[src/rtl/memory_stage.sv]
// rtl/memory_stage.sv - MIPS memory stage: data-memory handshake, branch/jump resolve, MEM/WB latch
// Optional: MEM_ALIGN_CHECK_EN traps misaligned accesses and adds the sticky align_fault output.
module memory_stage (
  input  logic        CLK,
  input  logic        nRST,
  input  logic        ex_dREN,
  input  logic        ex_dWEN,
  input  logic        ex_BEQ,
  input  logic        ex_BNE,
  input  logic        ex_zero,
  input  logic [1:0]  ex_JumpSel,
  input  logic [31:0] ex_JumpAddr,
  input  logic [31:0] ex_NPC,
  input  logic [31:0] ex_Imm_Ext,
  input  logic [31:0] ex_port_a,
  input  logic [31:0] ex_port_b,
  input  logic [31:0] ex_port_o,
  input  logic [4:0]  ex_Rw,
  input  logic        ex_RegWEN,
  input  logic        ex_MemtoReg,
  input  logic        ex_halt,
  input  logic        advance,
  input  logic        dhit,
  input  logic [31:0] dmemload,
  output logic        dmemREN,
  output logic        dmemWEN,
  output logic [31:0] dmemaddr,
  output logic [31:0] dmemstore,
  output logic        mem_stall,
  output logic        pc_redirect,
  output logic [31:0] pc_target,
  output logic [4:0]  wb_Rw,
  output logic        wb_RegWEN,
  output logic        wb_halt,
  output logic [31:0] wb_wdata,
  output logic [31:0] FW_mem_data
`ifdef MEM_ALIGN_CHECK_EN
  ,
  output logic        align_fault
`endif
);

  typedef enum logic [1:0] {IDLE, WAIT, DONE} state_t;

  state_t      state;
  logic        access;
  logic        misaligned;
  logic        req;
  logic        hit;
  logic        stall;
  logic        latch_en;
  logic        taken;
  logic        jump_abs;
  logic        jump_reg;
  logic [31:0] load_buf;
  logic [31:0] load_data;
  logic [31:0] sel_wdata;

  assign access = ex_dREN | ex_dWEN;

`ifdef MEM_ALIGN_CHECK_EN
  assign misaligned = access & (ex_port_o[1:0] != 2'b00);
`else
  assign misaligned = 1'b0;
`endif

  // Request is live until the instruction's dhit has been seen (DONE).
  assign req      = access & ~misaligned & (state != DONE);
  assign hit      = req & dhit;
  assign stall    = req & ~dhit;
  assign latch_en = advance & ~stall;

  // Strobes are gated by reset so a reset mid-access drops them at once.
  assign dmemREN   = nRST & req & ex_dREN;
  assign dmemWEN   = nRST & req & ex_dWEN;
  assign dmemaddr  = ex_port_o;
  assign dmemstore = ex_port_b;
  assign mem_stall = stall;

  assign taken       = (ex_BEQ & ex_zero) | (ex_BNE & ~ex_zero);
  assign jump_abs    = (ex_JumpSel == 2'd1);
  assign jump_reg    = (ex_JumpSel == 2'd2);
  assign pc_redirect = taken | jump_abs | jump_reg;

  always_comb begin
    pc_target = ex_NPC + (ex_Imm_Ext << 2);
    if (jump_abs)
      pc_target = ex_JumpAddr;
    else if (jump_reg)
      pc_target = ex_port_a;
  end

  assign load_data = hit ? dmemload : load_buf;

  always_comb begin
    sel_wdata = ex_port_o;
    if (ex_MemtoReg)
      sel_wdata = load_data;
    else if (jump_abs & ex_RegWEN)
      sel_wdata = ex_NPC;
  end

  // A hit that retires in the same cycle returns straight to IDLE so the
  // next instruction sees a fresh request slot.
  always_ff @(posedge CLK or negedge nRST) begin
    if (!nRST) begin
      state <= IDLE;
    end else begin
      case (state)
        IDLE: begin
          if (access & ~misaligned) begin
            if (dhit)
              state <= advance ? IDLE : DONE;
            else
              state <= WAIT;
          end
        end
        WAIT: begin
          if (dhit)
            state <= advance ? IDLE : DONE;
        end
        DONE: begin
          if (advance)
            state <= IDLE;
        end
        default: state <= IDLE;
      endcase
    end
  end

  always_ff @(posedge CLK or negedge nRST) begin
    if (!nRST)
      load_buf <= 32'd0;
    else if (hit & ex_dREN)
      load_buf <= dmemload;
  end

  always_ff @(posedge CLK or negedge nRST) begin
    if (!nRST) begin
      wb_Rw     <= 5'd0;
      wb_RegWEN <= 1'b0;
      wb_halt   <= 1'b0;
      wb_wdata  <= 32'd0;
    end else if (latch_en) begin
      wb_Rw     <= ex_Rw;
      wb_RegWEN <= ex_RegWEN & ~misaligned;
      wb_halt   <= ex_halt | misaligned;
      wb_wdata  <= sel_wdata;
    end else if (stall) begin
      wb_Rw     <= 5'd0;
      wb_RegWEN <= 1'b0;
      wb_halt   <= 1'b0;
      wb_wdata  <= 32'd0;
    end
  end

  assign FW_mem_data = wb_wdata;

`ifdef MEM_ALIGN_CHECK_EN
  always_ff @(posedge CLK or negedge nRST) begin
    if (!nRST)
      align_fault <= 1'b0;
    else if (latch_en & misaligned)
      align_fault <= 1'b1;
  end
`endif

endmodule
[config.mk]
export PLATFORM = ihp-sg13g2
export DESIGN_NAME = memory_stage
export DESIGN_NICKNAME = d
export VERILOG_FILES = /design/src/rtl/memory_stage.sv
export SDC_FILE = /design/constraint.sdc
export NUM_CORES = 1
export LEC_CHECK = 0
export BUFFER_PORTS_ARGS = -buffer_cell sg13g2_buf_1
export CAP_MARGIN = 10
export CORE_UTILIZATION = 44
export DETAILED_ROUTE_END_ITERATION = 6
export GPL_TIMING_DRIVEN = 1
export PLACE_DENSITY = 0.9
export RECOVER_POWER = 25
export SLEW_MARGIN = 0
export SYNTH_ARGS = -nofsm -noshare
export SYNTH_HDL_FRONTEND = slang
export SYNTH_SLANG_ARGS = --single-unit
export TNS_END_PERCENT = 100
[constraint.sdc]
create_clock -name CLK -period 1.7 [get_ports CLK]
set_input_delay 0.17 -clock CLK [delete_from_list [all_inputs] [get_ports CLK]]
set_output_delay 0.17 -clock CLK [all_outputs]
set_load 0.01 [all_outputs]
==> results of run 1 <==
-- worst paths after layout --
path,start,endpoint
min in group asynchronous,nRST,load_buf[15]
worst min-delay path,ex_Rw[3],wb_Rw[3]
worst min register to register,state[1],state[0]
max in group asynchronous,nRST,load_buf[20]
worst max register to register,state[0],FW_mem_data[8]
worst max-delay path,ex_Imm_Ext[8],pc_target[30]
-- worst register-to-register path, delay by kind of cell, from the launching register on --
kind                   cells  stage delay (ns)
AOI/OAI and AO/OA          3             0.30
buffers and inverters      2             0.26
DFF                        1             0.18
muxes                      1             0.20
and+or+nand+nor            3             0.42
-- cells by family after synthesis --
group / Yosys count / share of synthesized area, %
muxes: 90 / 12.7
DFF: 73 / 27.9
xor gates and xnor gates: 58 / 6.56
buffers and inverters: 229 / 14.3
and+or+nand+nor: 270 / 18.1
AOI/OAI and AO/OA: 269 / 20.5
-- where the power goes --
group,switching [mW],internal (mW)
clock network,0.599,1.42
registers,0.103,2.62
logic,0.930,0.870
total,1.63,4.91
-- metal layers --
metal   GRT usage [%]  vias to the layer above  wire length, µm
Metal1              -                     4256                -
Metal2           32.0                     3886            20800
Metal3           18.3                      488            17000
Metal4           1.16                        6             3530
Metal5              0                        -               24
-- flip-flops by register name, indices dropped and copies added (netlist names) --
| name | count |
|---|---|
| state | 2 |
| wb_RegWEN | 1 |
| wb_Rw | 5 |
| wb_halt | 1 |
| FW_mem_data | 32 |
| load_buf | 32 |
-- stage by stage --
stage / utilization, % / power, mW / hold slack (ns) / instance area [µm²] / setup TNS, ns
4_1_cts: 59.9 / 6.48 / 0.0286 / 17000 / -3.79
3_3_place_gp: 54.7 / 4.29 / 0.262 / 15500 / -3.47
6_report: 60.9 / 6.54 / 0.0556 / 17300 / -7.02
5_1_grt: 60.9 / 6.82 / 0.00634 / 17300 / -9.66
3_5_place_dp: 54.7 / 4.35 / 0.279 / 15500 / -4.95
2_1_floorplan: - / 3.76 / 0.229 / 12800 / 0
-- area by class of cell --
type | count | area [µm²]
Clock inverter | 7 | 38.1
Multi-Input combinational cell | 687 | 7540
Inverter | 51 | 279
Clock buffer | 17 | 749
Timing Repair Buffer | 623 | 5080
Fill cell | 1539 | 11100
Sequential cell | 73 | 3580
-- timing repair --
| item | in CTS | in global routing |
|---|---|---|
| resized for setup | 64 | 29 |
| endpoints found under the hold margin | 0 | 0 |
| setup buffers | 44 | 54 |
| pin swaps | 44 | 43 |
| gates cloned | 0 | 0 |
| hold buffers | 0 | 0 |
| endpoints found under the setup margin | 20 | 29 |
-- placed cells by master, fill, tap and decap left out, types with 3 or more instances in the layout --
| cell type | n |
|---|---|
| buf_1 | 540 |
| o21ai_1 | 89 |
| xor2_1 | 17 |
| buf_2 | 59 |
| nand3_1 | 12 |
| nand2b_1 | 17 |
| a21o_1 | 11 |
| nor2b_1 | 21 |
| nand2_2 | 4 |
| mux2_1 | 90 |
| buf_8 | 15 |
| nor4_1 | 3 |
| xnor2_1 | 41 |
| or2_1 | 5 |
| a21oi_2 | 14 |
| and3_1 | 6 |
| a22oi_1 | 48 |
| nor3_1 | 10 |
| buf_16 | 21 |
| nand2_1 | 61 |
| nor3_2 | 3 |
| buf_4 | 5 |
| nor4_2 | 3 |
| nor2_2 | 5 |
| and2_1 | 37 |
| dfrbpq_1 | 73 |
| a221oi_1 | 9 |
| inv_1 | 57 |
| and4_1 | 3 |
| a21oi_1 | 97 |
| nor2_1 | 69 |
==> results.tsv, run 1 <==
stage	metric	value	unit
status	status	complete, but fails checks	
status	violations	fanout limit, setup timing	
sta	max_freq	0.480	GHz
logic_synthesis	yosys_warnings	1	
sta	post-route-period-util	123	%
placement	portBuffers	347	
grt	grt_usage	12.5	%
sta	worst_pin_slew	0.401	ns
logic_synthesis	ys_seq_elements	73	
worst_setup_path	crit_fanout	4	
logic_synthesis	synth_top_area_cell	dfrbpq_1	
logic_synthesis	synth-seq-area-share	27.9	%
cells_and_area	final_layout_size_suffix_gt1_share	9.33	%
min_path	worstHoldPathCells	3	
grt	antenna_found_initial	0	
logic_synthesis	synth_flop_cell	dfrbpq_1	
worst_setup_path	cp_top_family	compound AO/OA/AOI/OAI gates	
logic_synthesis	yosys-top-cells-count	buf_1 (153), a21oi_1 (109), mux2_1 (90)	
cells_and_area	fin_nets	1696	
floorplanning	io_pins	414	
sta	finalSetupViolations	25	
clocking	cts_buffer_depth	2	
worst_setup_path	cp.arrival	1.91	ns
detailed_routing	wl_per_cell	28.3	µm
power_and_ir_drop	p_leak	808	nW
placement	dp_cells	1370	
worst_setup_path	ff2ff_setup_slack	0.21	ns
worst_setup_path	critical_path_class	in -> out	
power_and_ir_drop	powerDensity	379	mW/mm²
logic_synthesis	synth_nets	1232	
logic_synthesis	synth_area	0.0128	mm²
placement	post-place-ws	-0.395	ns
cells_and_area	final_cells	1458	
min_path	hp-class	in -> reg	
sta	fin_crit	2.08	ns
worst_setup_path	endpoint_kind	output port	
grt	first_global_vias	8268	
sta	hold_viol	0	
worst_setup_path	cp.required	1.53	ns
clocking	cts-root-buf	buf_8	
logic_synthesis	yosysUniqueCellTypes	39	
detailed_routing	drtAntennaViolNets	0	
worst_setup_path	startpoint_type	input pin	
detailed_routing	firstDrtPassIters	5	
logic_synthesis	syn_inst	989	
detailed_routing	first_iter_violations	558	
floorplanning	core_area	0.0283	mm²
logic_synthesis	synth_most_common_cell	buf_1	
clocking	clk_transition_reported_paths	0.03	ns
clocking	h-tree-depth	4	
worst_setup_path	crit_cells	18	
floorplanning	die_height	206	µm
worst_setup_path	crit_top_cell	o21ai_1	
grt	grt_pass1_wl	59.9	mm
sta	rsz0062_at_grt	yes	
sta	worst_slack	-0.384	ns
clocking	cts.sinks	73	
logic_synthesis	ys_top_cells_by_area	dfrbpq_1 (28%), mux2_1 (13%), buf_1 (8.7%)	
worst_setup_path	slowest_delay	0.17	ns
power_and_ir_drop	ir_worst_vdd	0.0205	V
floorplanning	initial_utilization	45.3	%
floorplanning	die-area	0.0424	mm²
sta	slew_headroom	84.0	%
clocking	clk_latency	0.30	ns
sta	final_max_slew_viol_count	0	
detailed_routing	vias	8636	
cells_and_area	area_delta_synth_final	34.6	%
grt	grt.overflow.total	0	
floorplanning	die_x	206	µm
clocking	tritoncts	built	
worst_setup_path	critical-path-slowest-cell	o21ai_1	
detailed_routing	drc	0	
worst_setup_path	worstPathCellList	buf_8 -> buf_1 -> and2_1 -> o21ai_1 -> o21ai_1 -> buf_2 -> buf_1 -> o21ai_1 -> buf_2 -> o21ai_1 -> a22oi_1 -> o21ai_1 -> buf_1 -> a22oi_1 -> xnor2_1 -> o21ai_1 -> nand2_1 -> buf_2	
placement	place_congestion	0.582	
placement	hpwlAfterDp	33.6	mm
logic_synthesis	synth_area_per_cell	13.0	µm²
clocking	cts_made_buffers	17	
floorplanning	row_count	44	
detailed_routing	totalWireLength	41.3	mm
worst_setup_path	crit_buf_inv	7	
flow_run	drv_cap	0	
floorplanning	taps	0	
detailed_routing	viasPerCell	5.92	
sta	final.setup_skew	0.0125	ns
sta	drv_fanout	1	
grt	grt_max_degree	17	
logic_synthesis	synth_top_area_share	27.9	%
worst_setup_path	reg2regPathDepth	9	
cells_and_area	num_antenna_cells	0	
(Power assumes the default switching activity.)
==> inputs of run 2 (changes only) <==
==> constraint.sdc (replaced) <==
create_clock -name CLK -period 1.76 [get_ports CLK]
set_input_delay 0.176 -clock CLK [delete_from_list [all_inputs] [get_ports CLK]]
set_output_delay 0.176 -clock CLK [all_outputs]
set_load 0.01 [all_outputs]
==> run 2 against run 1 <==
The flow still finishes with violations (fanout limit, setup timing); register-to-register slack better by 0.04 ns; first-iteration DRC count fell by 4.1%; sequential power fell by 3%; routed wire length shrank 4.0%; cell count down 3.2%; total power is 4.7% lower; utilization decreased by 1.4 points; flip-flop and latch count stayed put; critical path depth fell by 2; hold slack improved by 0.0074 ns; sequential share of layout area rose by 0.50 points; critical endpoint is now pc_target[27].
==> results.tsv, run 2 (same netlist as run 1, synthesis figures left out) <==
stage	metric	value	unit
detailed_routing	firstDrtPassIters	5	
floorplanning	die-area	0.0424	mm²
cells_and_area	final_common_cell	buf_1	
clocking	cts-root-buf	buf_8	
cells_and_area	regArea	0.00358	mm²
clocking	cts_buffer_depth	2	
cells_and_area	num_antenna_cells	0	
cells_and_area	final_layout_size_suffix_gt1_share	7.37	%
worst_setup_path	cp.required	1.58	ns
sta	worst_pin_slew	0.280	ns
cells_and_area	final_cell_mix	buf_1 (520), a21oi_1 (101), mux2_1 (90)	
sta	post-route-period-util	118	%
worst_setup_path	startpoint_type	input pin	
clocking	clk_transition_reported_paths	0.03	ns
floorplanning	die_x	206	µm
floorplanning	io_pins	414	
min_path	worstHoldPathCells	3	
status	status	complete, but fails checks	
grt	first_global_vias	8086	
clocking	cts_made_buffers	17	
cells_and_area	n_fill_cell	1542	
clocking	h-tree-depth	4	
sta	finalSetupViolations	21	
status	violations	fanout limit, setup timing	
flow_run	drv_cap	0	
sta	max_freq	0.480	GHz
floorplanning	core_area	0.0283	mm²
detailed_routing	viasPerCell	5.92	
grt	grt_pass1_wl	57.6	mm
cells_and_area	area_delta_synth_final	31.4	%
worst_setup_path	endpoint_kind	output port	
power_and_ir_drop	ir_worst_vdd	0.00704	V
detailed_routing	vias	8347	
worst_setup_path	crit_fanout	5	
cells_and_area	fin_nets	1649	
placement	portBuffers	347	
sta	drv_fanout	1	
worst_setup_path	ff2ff_setup_slack	0.25	ns
sta	fin_crit	2.08	ns
sta	rsz0062_at_grt	yes	
sta	final.setup_skew	0.00845	ns
power_and_ir_drop	powerDensity	370	mW/mm²
floorplanning	taps	0	
clocking	clk_latency	0.30	ns
grt	grt_usage	12.0	%
power_and_ir_drop	p_leak	832	nW
worst_setup_path	critical_path_class	in -> out	
grt	grt_max_degree	17	
detailed_routing	first_iter_violations	535	
grt	antenna_found_initial	0	
sta	final_max_slew_viol_count	0	
floorplanning	initial_utilization	45.3	%
worst_setup_path	cp.arrival	1.91	ns
detailed_routing	wl_per_cell	28.1	µm
power_and_ir_drop	power	6.23	mW
detailed_routing	totalWireLength	39.6	mm
sta	holdWs	0.0631	ns
grt	grt.overflow.total	0	
floorplanning	die_height	206	µm
cells_and_area	multiInputGateArea	0.00753	mm²
clocking	postCtsHoldBufs	0	
clocking	cts.sinks	73	
sta	slew_headroom	88.8	%
detailed_routing	drc	0	
placement	place_congestion	0.593	
detailed_routing	drtAntennaViolNets	0	
floorplanning	row_count	44	
clocking	tritoncts	built	
sta	worst_slack	-0.325	ns
placement	hpwlAfterDp	33.2	mm
min_path	hp-class	in -> reg	
worst_setup_path	reg2regPathDepth	10	
sta	hold_viol	0	
-- run 2: worst paths after layout --
| path | start | to |
|---|---|---|
| max | ex_Imm_Ext[6] | pc_target[27] |
| min | ex_Rw[4] | wb_Rw[4] |
| max reg2reg | state[1] | FW_mem_data[5] |
| min reg2reg | state[1] | state[0] |
| max in group asynchronous | nRST | FW_mem_data[16] |
| min in group asynchronous | nRST | wb_RegWEN |
-- run 2: repair_timing --
| action | in CTS | in global routing |
|---|---|---|
| pin swaps | 62 | 33 |
| endpoints found under the setup margin | 20 | 22 |
| setup buffers | 16 | 8 |
| endpoints found under the hold margin | 0 | 0 |
| gates resized for setup | 65 | 14 |
-- run 2: layout make-up --
cell class,instances,share of cell area (%)
clock buffers,17,4.44
flip-flops and latches,73,21.2
repair buffers,576,27.8
inverters,51,1.66
clock inverters,7,0.226
multi-input cells,687,44.6
-- run 2: report_power, final --
group	internal, mW	switching, mW
sequential	2.53	0.0962
combinational	0.794	0.861
clock	1.37	0.580
total	4.70	1.54
-- run 2: per-stage QoR --
stage	instance area, µm²	utilization, %	TNS (ns)	cells	setup WS [ns]
floorplan	12800	-	0	989	0.0138
global placement	15400	54.3	-3.51	1368	-0.297
detailed placement	15400	54.3	-4.77	1368	-0.348
CTS	16700	58.9	-2.29	1404	-0.227
global route	16900	59.5	-6.22	1411	-0.436
finish	16900	59.5	-3.44	1411	-0.325
-- run 2: per-layer routing --
layer / share of wire (%) / GRT usage [%] / wire length, µm
Metal2: 50 / 29.8 / 19700
Metal3: 43 / 18.5 / 17100
Metal4: 7.0 / 1.10 / 2750
Metal5: 0.038 / 0 / 15
-- run 2: critical path: stages --
cell      delay [ns]
buf_16          0.06
buf_1           0.11
a22oi_1         0.17
o21ai_1         0.12
a221oi_1        0.17
buf_1           0.13
nor4_2          0.05
nand4_1         0.06
buf_4           0.11
nand2_2         0.05
a21o_2          0.16
buf_1           0.07
a221oi_1        0.17
a22oi_1         0.11
nand2b_1        0.10
buf_2           0.09
==> inputs of run 3 (changes only) <==
--- a/config.mk
+++ b/config.mk
@@ -7,11 +7,10 @@
 export LEC_CHECK = 0
 export BUFFER_PORTS_ARGS = -buffer_cell sg13g2_buf_1
 export CAP_MARGIN = 10
-export CORE_UTILIZATION = 44
+export CORE_UTILIZATION = 24
 export DETAILED_ROUTE_END_ITERATION = 6
 export GPL_TIMING_DRIVEN = 1
-export PLACE_DENSITY = 0.9
-export RECOVER_POWER = 25
+export RECOVER_POWER = 50
 export SLEW_MARGIN = 0
 export SYNTH_ARGS = -nofsm -noshare
 export SYNTH_HDL_FRONTEND = slang
==> run 3 against run 2 <==
The run still ends with fanout limit, setup timing unresolved; critical endpoint is now pc_target[17]; hold slack improved by 0.0030 ns; flip-flop and latch count did not move; die area rose by 67%; via count fell by 3.8%; sequential share of layout area rose by 0.076 points; maximum frequency rose by 3.4%; count of clock-buffer cells in the layout did not move; largest cell class unchanged; utilization fell by 27 points; critical path depth did not move; worst setup slack improved by 0.068 ns; first-iteration DRC count fell by 22%.
==> results.tsv, run 3 (same netlist as run 1, synthesis figures left out) <==
stage	metric	value	unit
sta	fin_crit	2.02	ns
sta	final.setup_skew	0.00991	ns
cells_and_area	final_cell_mix	buf_1 (499), a21oi_1 (96), mux2_1 (90)	
grt	grt_pass1_wl	60.8	mm
sta	worst_slack	-0.257	ns
sta	finalSetupViolations	18	
worst_setup_path	crit_start	ex_Imm_Ext[6]	
floorplanning	taps	0	
sta	max_freq	0.496	GHz
grt	grt_busiest_layer	Metal2	
sta	hold_viol	0	
floorplanning	die_height	266	µm
grt	first_global_vias	8130	
worst_setup_path	critical_path_class	in -> out	
power_and_ir_drop	p_leak	2300	nW
grt	metal2_usage	18.1	%
grt	use_metal3	13.0	%
floorplanning	die-area	0.0709	mm²
power_and_ir_drop	ir_worst_vdd	0.00706	V
sta	post-route-period-util	115	%
status	status	complete, but fails checks	
cells_and_area	final_common_cell	buf_1	
power_and_ir_drop	powerDensity	375	mW/mm²
floorplanning	row_count	60	
sta	rsz0062_at_grt	yes	
cells_and_area	n_fill_cell	3572	
worst_setup_path	cp.required	1.58	ns
placement	place_congestion	0.576	
flow_run	drv_cap	0	
clocking	cts_made_buffers	17	
placement	hpwlAfterDp	37.7	mm
detailed_routing	first_iter_violations	416	
sta	slew_headroom	89.2	%
cells_and_area	final_cells	1406	
cells_and_area	fin_nets	1644	
worst_setup_path	cp.arrival	1.84	ns
cells_and_area	final_layout_size_suffix_gt1_share	9.17	%
grt	use_metal4	0.0912	%
floorplanning	core_area	0.0524	mm²
grt	grt_usage	7.67	%
worst_setup_path	endpoint_kind	output port	
worst_setup_path	startpoint_type	input pin	
detailed_routing	vias	8026	
clocking	tritoncts	built	
floorplanning	initial_utilization	24.5	%
placement	portBuffers	347	
detailed_routing	drc	0	
min_path	hp-class	in -> reg	
cells_and_area	area_delta_synth_final	30.9	%
floorplanning	die_x	266	µm
cells_and_area	regArea	0.00358	mm²
min_path	hp-start	ex_Rw[1]	
sta	final_max_slew_viol_count	0	
placement	dp_cells	1365	
clocking	clk_latency	0.30	ns
detailed_routing	wl_per_cell	30.8	µm
cells_and_area	num_antenna_cells	0	
worst_setup_path	crit_fanout	4	
clocking	cts-root-buf	buf_8	
floorplanning	io_pins	414	
sta	worst_pin_slew	0.270	ns
worst_setup_path	rr_startpoint	state[0]	
grt	grt_max_degree	17	
clocking	h-tree-depth	4	
clocking	cts.sinks	73	
grt	grt.overflow.total	0	
clocking	clk_transition_reported_paths	0.03	ns
detailed_routing	firstDrtPassIters	5	
status	violations	fanout limit, setup timing	
clocking	cts_buffer_depth	2	
cells_and_area	final_core_util	32.1	%
detailed_routing	totalWireLength	43.3	mm
grt	antenna_found_initial	0	
cells_and_area	multiInputGateArea	0.00757	mm²
detailed_routing	drtAntennaViolNets	0	
sta	drv_fanout	1	
detailed_routing	viasPerCell	5.71	
==> run 3: metal layers <==
layer | up-vias | routed length, µm
Metal5 | - | 3
Metal4 | 2 | 1120
Metal3 | 175 | 20200
Metal2 | 3700 | 21900
Metal1 | 4149 | -
==> run 3: final timing paths <==
kind	to	slack (ns)	cells past startpoint
max in group asynchronous	FW_mem_data[27]	1.03	3
max reg2reg	FW_mem_data[9]	0.22	9
max	pc_target[17]	-0.26	16
min	wb_Rw[1]	0.07	3
min in group asynchronous	load_buf[14]	0.17	1
min reg2reg	state[0]	0.27	1
==> run 3: repair_timing <==
| action | in CTS | in global routing |
|---|---|---|
| hold endpoints to repair | 0 | 0 |
| setup buffers | 11 | 10 |
| pin swaps | 53 | 41 |
| gates resized for setup | 69 | 28 |
| setup endpoints to repair | 22 | 23 |
| hold buffers | 0 | 0 |
==> run 3: layout make-up <==
class,instances,share of cell area (%)
multi-input cells,687,45.1
repair buffers,571,27.3
flip-flops and latches,73,21.3
clock buffers,17,4.46
inverters,51,1.67
clock inverters,7,0.227
==> run 3: worst max-delay path, cell delays in order <==
cell and delay (ns):
buf_16 0.05, or3_2 0.09, nand3_1 0.08, o21ai_1 0.11, buf_2 0.11, buf_1 0.08
nor3_2 0.05, or4_1 0.23, a21oi_2 0.09, a21o_1 0.15, buf_2 0.10, xor2_1 0.16
mux2_1 0.13, nand2_1 0.06, o21ai_1 0.07, buf_2 0.12
==> run 3: per-stage QoR <==
step | worst slack, ns | instance area (µm²) | hold WS, ns | TNS, ns | power, mW
3_3_place_gp | -0.301 | 15300 | 0.267 | -4.21 | 4.20
2_1_floorplan | 0.0138 | 12800 | 0.235 | 0 | 3.63
6_report | -0.257 | 16800 | 0.0660 | -2.64 | 6.30
3_5_place_dp | -0.361 | 15300 | 0.262 | -4.98 | 4.24
4_1_cts | -0.240 | 16600 | 0.0374 | -2.91 | 6.31
5_1_grt | -0.388 | 16800 | 0.0265 | -5.70 | 6.60
==> run 3: report_power, final <==
| part | internal, mW | total [mW] | switching (mW) |
|---|---|---|---|
| combinational | 0.796 | 1.69 | 0.899 |
| clock | 1.37 | 1.98 | 0.610 |
| sequential | 2.53 | 2.62 | 0.0918 |
